File: config.mk
export PLATFORM = ihp-sg13g2
export DESIGN_NAME = hazard_scoreboard
export DESIGN_NICKNAME = d
export VERILOG_FILES = /design/src/rtl/brisc_pkg.sv /design/src/rtl/sb_entry.sv /design/src/rtl/hazard_scoreboard.sv
export SDC_FILE = /design/constraint.sdc
export NUM_CORES = 1
export LEC_CHECK = 0
export ABC_CLOCK_PERIOD_IN_PS = 2600
export BUFFER_PORTS_ARGS = -buffer_cell sg13g2_buf_2
export CORE_ASPECT_RATIO = 0.8
export CORE_MARGIN = 20
export CORE_UTILIZATION = 40
export DETAILED_ROUTE_END_ITERATION = 16
export SLEW_MARGIN = 20
export SYNTH_ARGS = -nofsm -noshare
export SYNTH_HDL_FRONTEND = slang
export SYNTH_HIERARCHICAL = 1
export SYNTH_SLANG_ARGS = --single-unit
File: constraint.sdc
create_clock -name clk -period 2.6 [get_ports clk]
set_clock_uncertainty 0.05 [all_clocks]
set_input_delay 0.26 -clock clk [delete_from_list [all_inputs] [get_ports clk]]
set_output_delay 0.26 -clock clk [all_outputs]
set_load 0.005 [all_outputs]
File: src/rtl/brisc_pkg.sv
// brisc_pkg: shared types and constants for the hazard scoreboard
package brisc_pkg;
  localparam int NUM_REGS_DEF = 32;
  localparam int REG_BITS = $clog2(NUM_REGS_DEF);
  localparam int MUL_LAT_DEF = 5;
  localparam int CNT_BITS = 3;
  typedef enum logic [1:0] {UNIT_ALU, UNIT_MUL, UNIT_MEM} unit_e;
  typedef struct packed {
    logic busy;
    logic ready;
    unit_e unit;
    logic [CNT_BITS-1:0] cnt;
  } sb_entry_t;
endpackage

File: src/rtl/sb_entry.sv
// sb_entry: state of one register's pending write (alloc > retire > mem done > countdown)
module sb_entry
  import brisc_pkg::*;
#(
  parameter int MUL_LAT = MUL_LAT_DEF
) (
  input  logic  clk,
  input  logic  reset,
  input  logic  alloc_in,
  input  unit_e alloc_unit_in,
  input  logic  freeze_in,
  input  logic  done_in,
  input  logic  retire_in,
  output logic  busy_out,
  output logic  ready_out
);
  sb_entry_t entry_q, entry_d;
  always_comb begin
    entry_d = entry_q;
    if (alloc_in) begin
      entry_d.busy = 1'b1;
      entry_d.ready = (alloc_unit_in == UNIT_ALU) || (alloc_unit_in == UNIT_MUL && MUL_LAT == 1);
      entry_d.unit = alloc_unit_in;
      entry_d.cnt = alloc_unit_in == UNIT_MUL ? CNT_BITS'(MUL_LAT - 1) : '0;
    end else if (retire_in) begin
      entry_d.busy = 1'b0;
      entry_d.ready = 1'b0;
      entry_d.cnt = '0;
    end else if (entry_q.busy) begin
      if (done_in && entry_q.unit == UNIT_MEM) entry_d.ready = 1'b1;
      if (entry_q.unit == UNIT_MUL && entry_q.cnt != '0 && !freeze_in) begin
        entry_d.cnt = entry_q.cnt - 1'b1;
        entry_d.ready = entry_q.ready | (entry_q.cnt == CNT_BITS'(1));
      end
    end
  end
  always_ff @(posedge clk) entry_q <= reset ? '0 : entry_d;
  assign busy_out = entry_q.busy;
  assign ready_out = entry_q.ready;
endmodule

File: src/rtl/hazard_scoreboard.sv
// hazard_scoreboard: tracks in-flight register writes and stalls A on uncovered RAW/WAW hazards
module hazard_scoreboard
  import brisc_pkg::*;
#(
  parameter int NUM_REGS = NUM_REGS_DEF,
  parameter int MUL_LAT = MUL_LAT_DEF
) (
  input  logic                clk,
  input  logic                reset,
  input  logic                issue_valid_in,
  input  logic                issue_writes_in,
  input  unit_e               issue_unit_in,
  input  logic [REG_BITS-1:0] issue_rd_in,
  input  logic [REG_BITS-1:0] rs1_in,
  input  logic [REG_BITS-1:0] rs2_in,
  input  logic                rs1_used_in,
  input  logic                rs2_used_in,
  input  logic                mem_done_in,
  input  logic [REG_BITS-1:0] mem_rd_in,
  input  logic                freeze_in,
  input  logic                flush_in,
  input  logic                retire_valid_in,
  input  logic [REG_BITS-1:0] retire_rd_in,
  output logic                stall_out,
  output logic [NUM_REGS-1:0] busy_vec_out,
  output logic                err_out
);
  logic [NUM_REGS-1:0] busy_w, ready_w, pend_w;
  logic alloc_ok, raw1, raw2, waw, err_d, err_q;
  assign busy_w[0] = 1'b0;
  assign ready_w[0] = 1'b0;
  assign alloc_ok = issue_valid_in & issue_writes_in & !stall_out & !flush_in;
  for (genvar g = 1; g < NUM_REGS; g++) begin : g_ent
    sb_entry #(.MUL_LAT(MUL_LAT)) u_ent (
      .clk          (clk),
      .reset        (reset),
      .alloc_in     (alloc_ok && issue_rd_in == REG_BITS'(g)),
      .alloc_unit_in(issue_unit_in),
      .freeze_in    (freeze_in),
      .done_in      (mem_done_in && mem_rd_in == REG_BITS'(g)),
      .retire_in    (retire_valid_in && retire_rd_in == REG_BITS'(g)),
      .busy_out     (busy_w[g]),
      .ready_out    (ready_w[g])
    );
  end
  assign pend_w = busy_w & ~ready_w;
  always_comb begin
    raw1 = rs1_used_in && pend_w[rs1_in];
    raw2 = rs2_used_in && pend_w[rs2_in];
    waw = issue_writes_in && pend_w[issue_rd_in];
    stall_out = issue_valid_in && !flush_in && !reset && (raw1 || raw2 || waw);
    err_d = err_q || (retire_valid_in && retire_rd_in != '0 && !busy_w[retire_rd_in]);
  end
  always_ff @(posedge clk) err_q <= reset ? 1'b0 : err_d;
  assign busy_vec_out = busy_w;
  assign err_out = err_q;
endmodule

==> flow_summary_export.csv, run 1 <==
group,metric,value,unit
grt,grt_pass1_wl,89300,µm
timing,worst_pin_slew,0.449,ns
clock_tree,numCtsBuffers,33,
synthesis,synth.distinct_cells,39,
timing,hold_violations,0,
grt,grt_pass1_vias,13100,
min_path,hold_depth,3,
drt,viasPerCell,6.07,
critical_path,cp_max_fo,8,
timing,min_period,2.40,ns
finish,final_nets,2178,
drt,wl_metal2,28900,µm
timing,drv_slew,0,
power_and_ir_drop,power,7.87,mW
synthesis,netlist_area,26500,µm²
floorplan,chipHeight,270,µm
placed_design,numPortBuffers,69,
power_and_ir_drop,power_leakage,2290,nW
clock_tree,clock_latency,0.26,ns
floorplan,core,65200,µm²
floorplan,ioPinCount,71,
floorplan,die_w,328,µm
timing,drv_fanout,0,
drt,dr_wl_metal4,2130,µm
timing,slew_headroom,82.1,%
floorplan,die_area,88700,µm²
power_and_ir_drop,p_per_area,257,nW/µm²
grt,grt_use_total,8.55,%
critical_path,r2r_cells,14,
grt,antenna_found_initial,0,
grt,grt-ovfl-total,0,
drt,wire_per_inst,27.5,µm
synthesis,syn_inst,1752,
min_path,hp-class,"in -> reg",
timing,setup_viol,0,
synthesis,synth.largest_area_cell,"dfrbpq_1",
clock_tree,cts_setup_buffers,0,
finish,area_delta_synth_final,15.3,%
synthesis,ys_ff_latch,218,
grt,grt_max_degree,9,
placed_design,place_hpwl,46800,µm
synthesis,netlist.area_leader.share,40.3,%
critical_path,required,2.68,ns
critical_path,crit_path_end_kind,"flip-flop",
clock_tree,cts_tree,"built",
drt,drc,0,
clock_tree,clock_sinks,218,
status,status,"finished clean",
timing,grt_setup_unrepaired,"false",
critical_path,cp.arrival,2.48,ns
power_and_ir_drop,irDropWorstVdd,0.00616,V
clock_tree,ctsResizeCount,0,
timing,hold_slack,0.207,ns
drt,dr.pass1.iters,5,
synthesis,synth.area.top_cells,"dfrbpq_1, a21oi_1, nor2_1, nand2_1, nand2b_1",
clock_tree,cts_root_buffer,"buf_16",
floorplan,num_rows,60,
floorplan,taps,0,
job,cap_violations,0,
clock_tree,htreeDepth,2,
drt,postRouteAntennaNets,0,
drt,drt-initial-drc-count,587,
drt,route.metal3.wl,27800,µm
drt,wl,58800,µm
critical_path,start_kind,"flip-flop",
critical_path,path_class,"reg -> reg",
synthesis,syn_avg_cell_area,15.1,µm²
floorplan,initial_core_util,40.7,%
timing,tns,0,ns
synthesis,synth_top_flop_cell,"dfrbpq_1",
timing,fmax,0.417,GHz
synthesis,ys_warn_count,34,
clock_tree,clkTransAtPathRegs,0.03,ns
synthesis,synth.most_common_cell,"dfrbpq_1",
synthesis,synthTopCellsByCount,"dfrbpq_1, a21oi_1, nor2_1",
timing,period_share,92.3,%
timing,layout_setup_ws,0.201,ns
synthesis,ys_seq_area_share,40.3,%
clock_tree,cts_buffer_depth,3,
finish,drive_above_1_share,13.4,%
drt,num_vias,13000,
clock_tree,cts_hold_buf,0,
placed_design,pre_cts_ws,0.136,ns
placed_design,gp_congestion,0.484,
finish,antenna_cells,0,
## cells in the final DEF, fill, tap and decap left out, types with 2 or more instances in the layout
cell | synthesis | layout
dfrbpq_1 | 218 | 218
tiehi | 32 | 218
a21oi_1 | 200 | 200
nor2_1 | 156 | 156
nand2_1 | 151 | 151
buf_1 | 17 | 128
nand2b_1 | 118 | 118
nor2b_1 | 112 | 112
o21ai_1 | 102 | 102
nor3_1 | 85 | 85
buf_2 | 5 | 75
and2_1 | 68 | 68
inv_1 | 66 | 66
nor3_2 | 62 | 62
nand2b_2 | 62 | 62
xor2_1 | 62 | 62
nor4_2 | 46 | 46
buf_16 | 1 | 34
a21o_1 | 32 | 32
or2_1 | 32 | 32
or3_1 | 31 | 31
nand3_1 | 25 | 25
mux4_1 | 20 | 20
a22oi_1 | 8 | 8
a221oi_1 | 5 | 5
nand4_1 | 5 | 5
mux2_1 | 4 | 4
nor4_1 | 3 | 3
nand3b_1 | 2 | 2
nor2_2 | 2 | 2
## per-layer routing
| metal | global-route usage (%) | share of wire [%] |
|---|---|---|
| Metal4 | 0.0532 | 3.6 |
| Metal2 | 20.0 | 49 |
| Metal3 | 14.7 | 47 |
| Metal5 | 0 | 0.036 |
## per-stage QoR
stage          util (%)  area (µm²)  cells
2_1_floorplan         -       27900   1938
3_3_place_gp       44.5       29000   2106
3_5_place_dp       44.5       29000   2106
4_1_cts            46.9       30600   2140
5_1_grt            46.9       30600   2140
6_report           46.9       30600   2140
## sequential cells by signal, summed over array words and instances, names as in the netlist
register               count
err_out                    1
g_ent.u_ent/ready_out     31
g_ent.u_ent/entry_q      155
g_ent.u_ent/busy_out      31
## power breakdown
group	internal, mW	switching [mW]	total [mW]
clock network	1.90	1.03	2.93
registers	4.55	0.00269	4.55
logic	0.135	0.251	0.386
## final timing paths
kind,startpoint,to,slack [ns]
worst max-delay path,g_ent[16].u_ent/busy_out,g_ent[10].u_ent/entry_q[2],0.20
worst min-delay path,retire_valid_in,err_out,0.21
worst max register to register,g_ent[16].u_ent/busy_out,g_ent[10].u_ent/entry_q[2],0.20
worst min register to register,err_out,err_out,0.24
## critical path, cell delays in order (launching register included)
cell and delay, ns:
dfrbpq_1 0.17, nor2b_1 0.27, mux4_1 0.27, nor2_1 0.04
a21oi_1 0.09, a221oi_1 0.09, nand3b_1 0.17, a21oi_2 0.23
buf_1 0.22, nor4_1 0.08, buf_1 0.15, or2_1 0.14
nor2_1 0.11, nand2_1 0.08, o21ai_1 0.09
## kinds of logic after synthesis
logic type      after synthesis  synth area share [%]
simple gates                964                  36.6
flops                       218                  40.3
compound gates              348                  12.5
other cells                  33                 0.903
buf+inv                     103                  3.20
xor+xnor                     62                  3.39
mux                          24                  3.15
## final cells by class
| cell class | instances | area, µm² |
|---|---|---|
| flip-flops and latches | 218 | 10700 |
| fillers | 3906 | 34600 |
| repair buffers | 205 | 1650 |
| tie cells | 219 | 1590 |
| inverters | 66 | 359 |
| clock buffers | 34 | 1540 |
| multi-input cells | 1398 | 14800 |
Power figures use the tool's default switching activity.
==> run 2: changes to the inputs <==
--- a/config.mk
+++ b/config.mk
@@ -11,6 +11,7 @@
 export CORE_MARGIN = 20
 export CORE_UTILIZATION = 40
 export DETAILED_ROUTE_END_ITERATION = 16
+export MAX_ROUTING_LAYER = Metal4
 export SLEW_MARGIN = 20
 export SYNTH_ARGS = -nofsm -noshare
 export SYNTH_HDL_FRONTEND = slang
==> flow_summary_export.csv, run 2 (synthesized netlist as in run 1, its figures left out) <==
group,metric,value,unit
power_and_ir_drop,irDropWorstVdd,0.00619,V
finish,final_cell_mix,"dfrbpq_1, tiehi, a21oi_1, nor2_1, nand2_1",
critical_path,cp_max_fo,8,
timing,slew_headroom,81.6,%
timing,grt_setup_unrepaired,"false",
placed_design,numPortBuffers,69,
placed_design,placed_cell_area,29000,µm²
min_path,hp-start,"retire_valid_in",
floorplan,num_rows,60,
min_path,hold_depth,3,
timing,fmax,0.420,GHz
status,status,"finished clean",
clock_tree,numCtsBuffers,33,
timing,hold_violations,0,
clock_tree,clock_latency,0.26,ns
critical_path,r2r_end,"g_ent[10].u_ent/entry_q[2]",
critical_path,ff2ff_setup_slack,0.22,ns
timing,setup_viol,0,
grt,grt_pass1_wl,89400,µm
timing,drv_fanout,0,
min_path,hp-class,"in -> reg",
floorplan,ioPinCount,71,
clock_tree,clkTransAtPathRegs,0.03,ns
placed_design,pre_cts_ws,0.136,ns
drt,num_vias,12900,
timing,drv_slew,0,
finish,multi_input_area,14800,µm²
clock_tree,cts_root_buffer,"buf_16",
grt,grt_use_total,11.8,%
finish,final_nets,2178,
floorplan,taps,0,
floorplan,chipHeight,270,µm
finish,instances_no_fill,2140,
finish,drive_above_1_share,13.4,%
placed_design,gp_congestion,0.596,
placed_design,place_inst,2106,
timing,min_period,2.38,ns
critical_path,cp.arrival,2.46,ns
clock_tree,cts_setup_buffers,0,
finish,seq_area,10700,µm²
placed_design,place_hpwl,46800,µm
finish,n_fill_cell,3906,
timing,layout_setup_ws,0.222,ns
critical_path,timing.rr.start,"g_ent[10].u_ent/busy_out",
timing,period_share,91.5,%
timing,tns,0,ns
timing,worst_pin_slew,0.461,ns
floorplan,initial_core_util,40.7,%
grt,grt_max_degree,9,
critical_path,r2r_cells,13,
grt,grt_pass1_vias,13200,
power_and_ir_drop,power,7.88,mW
drt,drt-initial-drc-count,569,
clock_tree,cts_tree,"built",
clock_tree,clock_sinks,218,
drt,drc,0,
drt,wire_per_inst,27.5,µm
clock_tree,cts_hold_buf,0,
power_and_ir_drop,power_leakage,2290,nW
clock_tree,cts_buffer_depth,3,
floorplan,core,65200,µm²
critical_path,path_class,"reg -> reg",
critical_path,crit_path_end_kind,"flip-flop",
power_and_ir_drop,p_per_area,258,nW/µm²
floorplan,die_area,88700,µm²
finish,antenna_cells,0,
drt,postRouteAntennaNets,0,
grt,grt-ovfl-total,0,
critical_path,start_kind,"flip-flop",
floorplan,die_w,328,µm
job,cap_violations,0,
drt,wl,58900,µm
finish,largest-register,"g_ent.u_ent/entry_q",
min_path,min_to,"err_out",
drt,dr.pass1.iters,5,
finish,largest_register_ffs,155,
grt,antenna_found_initial,0,
finish,area_delta_synth_final,15.3,%
critical_path,required,2.68,ns
drt,viasPerCell,6.05,
clock_tree,htreeDepth,2,
clock_tree,ctsResizeCount,0,
finish,final_area,30600,µm²
[run 2: cell counts in the layout (fill, tap and decap cells not counted)]
No cell type changed its count.
[run 2: critical path, cell delays in order (launching register included)]
cell and delay, ns:
dfrbpq_1 0.26, nor2b_1 0.27, mux4_1 0.23, o21ai_1 0.07, o21ai_1 0.11, nand3b_1 0.15
a21oi_2 0.23, buf_1 0.22, nor4_1 0.08, buf_1 0.15, or2_1 0.14, nor2_1 0.11
nand2_1 0.08, o21ai_1 0.09
[run 2: layout make-up]
cell class	count	area share (%)
clock buffers	34	5.04
inverters	66	1.17
multi-input cells	1398	48.3
flip-flops and latches	218	34.9
tie cells	219	5.20
repair buffers	205	5.39
[run 2: stage by stage]
| step | hold WS (ns) | utilization [%] |
|---|---|---|
| 2_1_floorplan | 0.218 | - |
| 3_3_place_gp | 0.225 | 44.5 |
| 3_5_place_dp | 0.234 | 44.5 |
| 4_1_cts | 0.174 | 46.9 |
| 5_1_grt | 0.178 | 46.9 |
| 6_report | 0.211 | 46.9 |
[run 2: worst max path at each step]
stage | to | startpoint | depth (start not counted) | slack, ns
2_1_floorplan | g_ent[10].u_ent/ready_out | issue_rd_in[3] | 14 | 0.60
3_3_place_gp | g_ent[4].u_ent/ready_out | issue_rd_in[3] | 16 | 0.21
3_5_place_dp | g_ent[4].u_ent/ready_out | issue_rd_in[3] | 16 | 0.14
4_1_cts | g_ent[10].u_ent/entry_q[2] | g_ent[16].u_ent/busy_out | 14 | 0.29
5_1_grt | g_ent[4].u_ent/ready_out | g_ent[11].u_ent/busy_out | 14 | 0.09
6_report | g_ent[10].u_ent/entry_q[2] | g_ent[10].u_ent/busy_out | 13 | 0.22
[run 2: metal layers]
| metal | wire length [µm] | track usage, % | up-vias |
|---|---|---|---|
| Metal5 | 0 | - | - |
| Metal3 | 27900 | 14.7 | 345 |
| Metal1 | - | - | 6712 |
| Metal2 | 28900 | 19.9 | 5886 |
| Metal4 | 2120 | 0.0919 | 0 |
[run 2: report_power, final]
group / total (mW) / internal, mW / switching [mW]
combinational: 0.386 / 0.135 / 0.251
clock: 2.94 / 1.90 / 1.03
sequential: 4.55 / 4.55 / 0.00269
==> run 3: changes to the inputs <==
--- a/config.mk
+++ b/config.mk
@@ -5,15 +5,13 @@
 export SDC_FILE = /design/constraint.sdc
 export NUM_CORES = 1
 export LEC_CHECK = 0
-export ABC_CLOCK_PERIOD_IN_PS = 2600
+export ABC_CLOCK_PERIOD_IN_PS = 3000
 export BUFFER_PORTS_ARGS = -buffer_cell sg13g2_buf_2
 export CORE_ASPECT_RATIO = 0.8
-export CORE_MARGIN = 20
 export CORE_UTILIZATION = 40
 export DETAILED_ROUTE_END_ITERATION = 16
 export MAX_ROUTING_LAYER = Metal4
 export SLEW_MARGIN = 20
 export SYNTH_ARGS = -nofsm -noshare
 export SYNTH_HDL_FRONTEND = slang
-export SYNTH_HIERARCHICAL = 1
 export SYNTH_SLANG_ARGS = --single-unit
==> constraint.sdc (replaced) <==
create_clock -name clk -period 3 [get_ports clk]
set_clock_uncertainty 0.05 [all_clocks]
set_input_delay 0.3 -clock clk [delete_from_list [all_inputs] [get_ports clk]]
set_output_delay 0.3 -clock clk [all_outputs]
set_load 0.005 [all_outputs]
==> flow_summary_export.csv, run 3 <==
group,metric,value,unit
drt,num_vias,11900,
placed_design,numPortBuffers,69,
finish,final_nets,1881,
synthesis,synth.distinct_cells,38,
finish,drive_above_1_share,6.73,%
timing,setup_viol,0,
finish,largest_register_ffs,155,
timing,drv_slew,0,
clock_tree,clock_latency,0.26,ns
critical_path,cp_max_fo,7,
timing,grt_setup_unrepaired,"false",
floorplan,initial_core_util,40.6,%
floorplan,die_w,317,µm
synthesis,synth.largest_area_cell,"dfrbpq_1",
clock_tree,numCtsBuffers,33,
power_and_ir_drop,power_frac_seq,57.8,%
placed_design,place_hpwl,47800,µm
clock_tree,clkTransAtPathRegs,0.03,ns
drt,dr.pass1.iters,5,
power_and_ir_drop,comb_power_share,4.6,%
timing,drv_fanout,0,
clock_tree,cts_tree,"built",
floorplan,taps,0,
power_and_ir_drop,power_leakage,2300,nW
critical_path,crit_path_end_kind,"output pin",
critical_path,path_class,"reg -> out",
finish,area_delta_synth_final,9.61,%
critical_path,required,2.65,ns
drt,wl,60500,µm
floorplan,chipHeight,261,µm
synthesis,synth.area.top_cells,"dfrbpq_1, mux2_1, nor3_1, o21ai_1, a21oi_1",
power_and_ir_drop,power,6.83,mW
job,cap_violations,0,
drt,wire_per_inst,32.8,µm
grt,antenna_found_initial,0,
floorplan,ioPinCount,71,
floorplan,die_area,82800,µm²
synthesis,syn_avg_cell_area,16.0,µm²
power_and_ir_drop,switchingPower,1.14,mW
grt,grt_pass1_vias,12000,
grt,grt-ovfl-total,0,
timing,tns,0,ns
grt,grt_max_degree,9,
clock_tree,cts_setup_buffers,0,
finish,final_cell_mix,"dfrbpq_1, tiehi, nor3_1, mux2_1, nor2_1",
synthesis,syn_inst,1590,
min_path,hp-class,"reg -> reg",
drt,viasPerCell,6.46,
clock_tree,ctsResizeCount,0,
synthesis,netlist.area_leader.share,41.9,%
finish,antenna_cells,0,
timing,layout_setup_ws,0.380,ns
floorplan,core,62800,µm²
critical_path,cp.arrival,2.27,ns
finish,largest-register,"g_ent.u_ent.entry_q",
synthesis,synth_top_flop_cell,"dfrbpq_1",
power_and_ir_drop,irDropWorstVdd,0.00562,V
synthesis,synth.most_common_cell,"dfrbpq_1",
power_and_ir_drop,swShare,16.7,%
timing,fmax,0.382,GHz
placed_design,gp_congestion,0.663,
grt,grt_use_total,13.0,%
synthesis,netlist_area,25500,µm²
clock_tree,htreeDepth,2,
timing,hold_violations,0,
clock_tree,cts_buffer_depth,3,
timing,slew_headroom,65.5,%
synthesis,ys_warn_count,1,
floorplan,num_rows,59,
timing,period_share,87.3,%
placed_design,pre_cts_ws,0.434,ns
clock_tree,clock_sinks,218,
synthesis,ys_seq_area_share,41.9,%
finish,n_fill_cell,3793,
power_and_ir_drop,p_clk_share,37.6,%
drt,drt-initial-drc-count,750,
clock_tree,cts_hold_buf,0,
power_and_ir_drop,internal_power,5.68,mW
grt,grt_pass1_wl,89600,µm
critical_path,start_kind,"flip-flop",
synthesis,ys_ff_latch,218,
synthesis,synthTopCellsByCount,"dfrbpq_1, nor3_1, mux2_1",
clock_tree,cts_root_buffer,"buf_16",
drt,postRouteAntennaNets,0,
timing,min_period,2.62,ns
power_and_ir_drop,p_per_area,244,nW/µm²
drt,drc,0,
status,status,"finished clean",
timing,worst_pin_slew,0.864,ns
## run 3: power groups by stage
stage | Clock (mW) | Sequential [mW] | Combinational, mW
after floorplan | 0 | 3.98 | 0.221
after global placement | 0 | 3.98 | 0.297
after detailed placement | 0 | 3.98 | 0.300
after CTS | 2.58 | 3.95 | 0.301
after global routing | 2.68 | 3.95 | 0.336
final | 2.57 | 3.95 | 0.312
## run 3: layout make-up
type                            count  area (µm²)  share of cell area, %
Clock buffer                       34        1540                   5.52
Multi-Input combinational cell   1122       12300                   44.0
Inverter                           78         426                   1.53
Sequential cell                   218       10700                   38.2
Tie cell                          219        1590                   5.69
Timing Repair Buffer              172        1410                   5.03
## run 3: path summary, 6_finish.rpt
path	endpoint	cells after the start	slack, ns	start
worst min register to register	g_ent[5].u_ent.entry_q[0]	2	0.29	g_ent[5].u_ent.entry_q[0]
worst max-delay path	stall_out	10	0.38	g_ent[19].u_ent.busy_out
worst max register to register	g_ent[9].u_ent.entry_q[3]	9	0.46	g_ent[19].u_ent.busy_out
worst min-delay path	g_ent[5].u_ent.entry_q[0]	2	0.29	g_ent[5].u_ent.entry_q[0]
## run 3: cell families after synthesis
family,share of synthesized area [%]
flops,41.9
xor+xnor,1.02
simple gates,25.5
compound gates,9.47
mux,12.3
other cells,0.0569
buf+inv,9.81
## run 3: routing by layer
metal | vias up | track usage (%) | wire length [µm]
Metal1 | 6015 | - | -
Metal2 | 5552 | 21.2 | 28600
Metal3 | 346 | 16.8 | 30000
Metal4 | 0 | 0 | 1910
Metal5 | - | - | 0
## run 3: worst max-delay path: stages (launching register included)
cell,delay (ns)
dfrbpq_1,0.29
nor2b_1,0.37
mux4_1,0.27
mux2_1,0.10
nor3_1,0.04
a221oi_1,0.35
buf_1,0.21
buf_1,0.15
nor3_1,0.08
nor2_1,0.08
buf_2,0.09
## run 3: through the flow
step / area [µm²] / utilization [%] / hold WS (ns) / std cells
finish: 27900 / 44.5 / 0.285 / 1843
global route: 27900 / 44.5 / 0.300 / 1843
CTS: 27900 / 44.5 / 0.286 / 1843
detailed placement: 26400 / 42.0 / 0.280 / 1809
global placement: 26400 / 42.0 / 0.261 / 1809
floorplan: 27100 / - / 0.253 / 1807
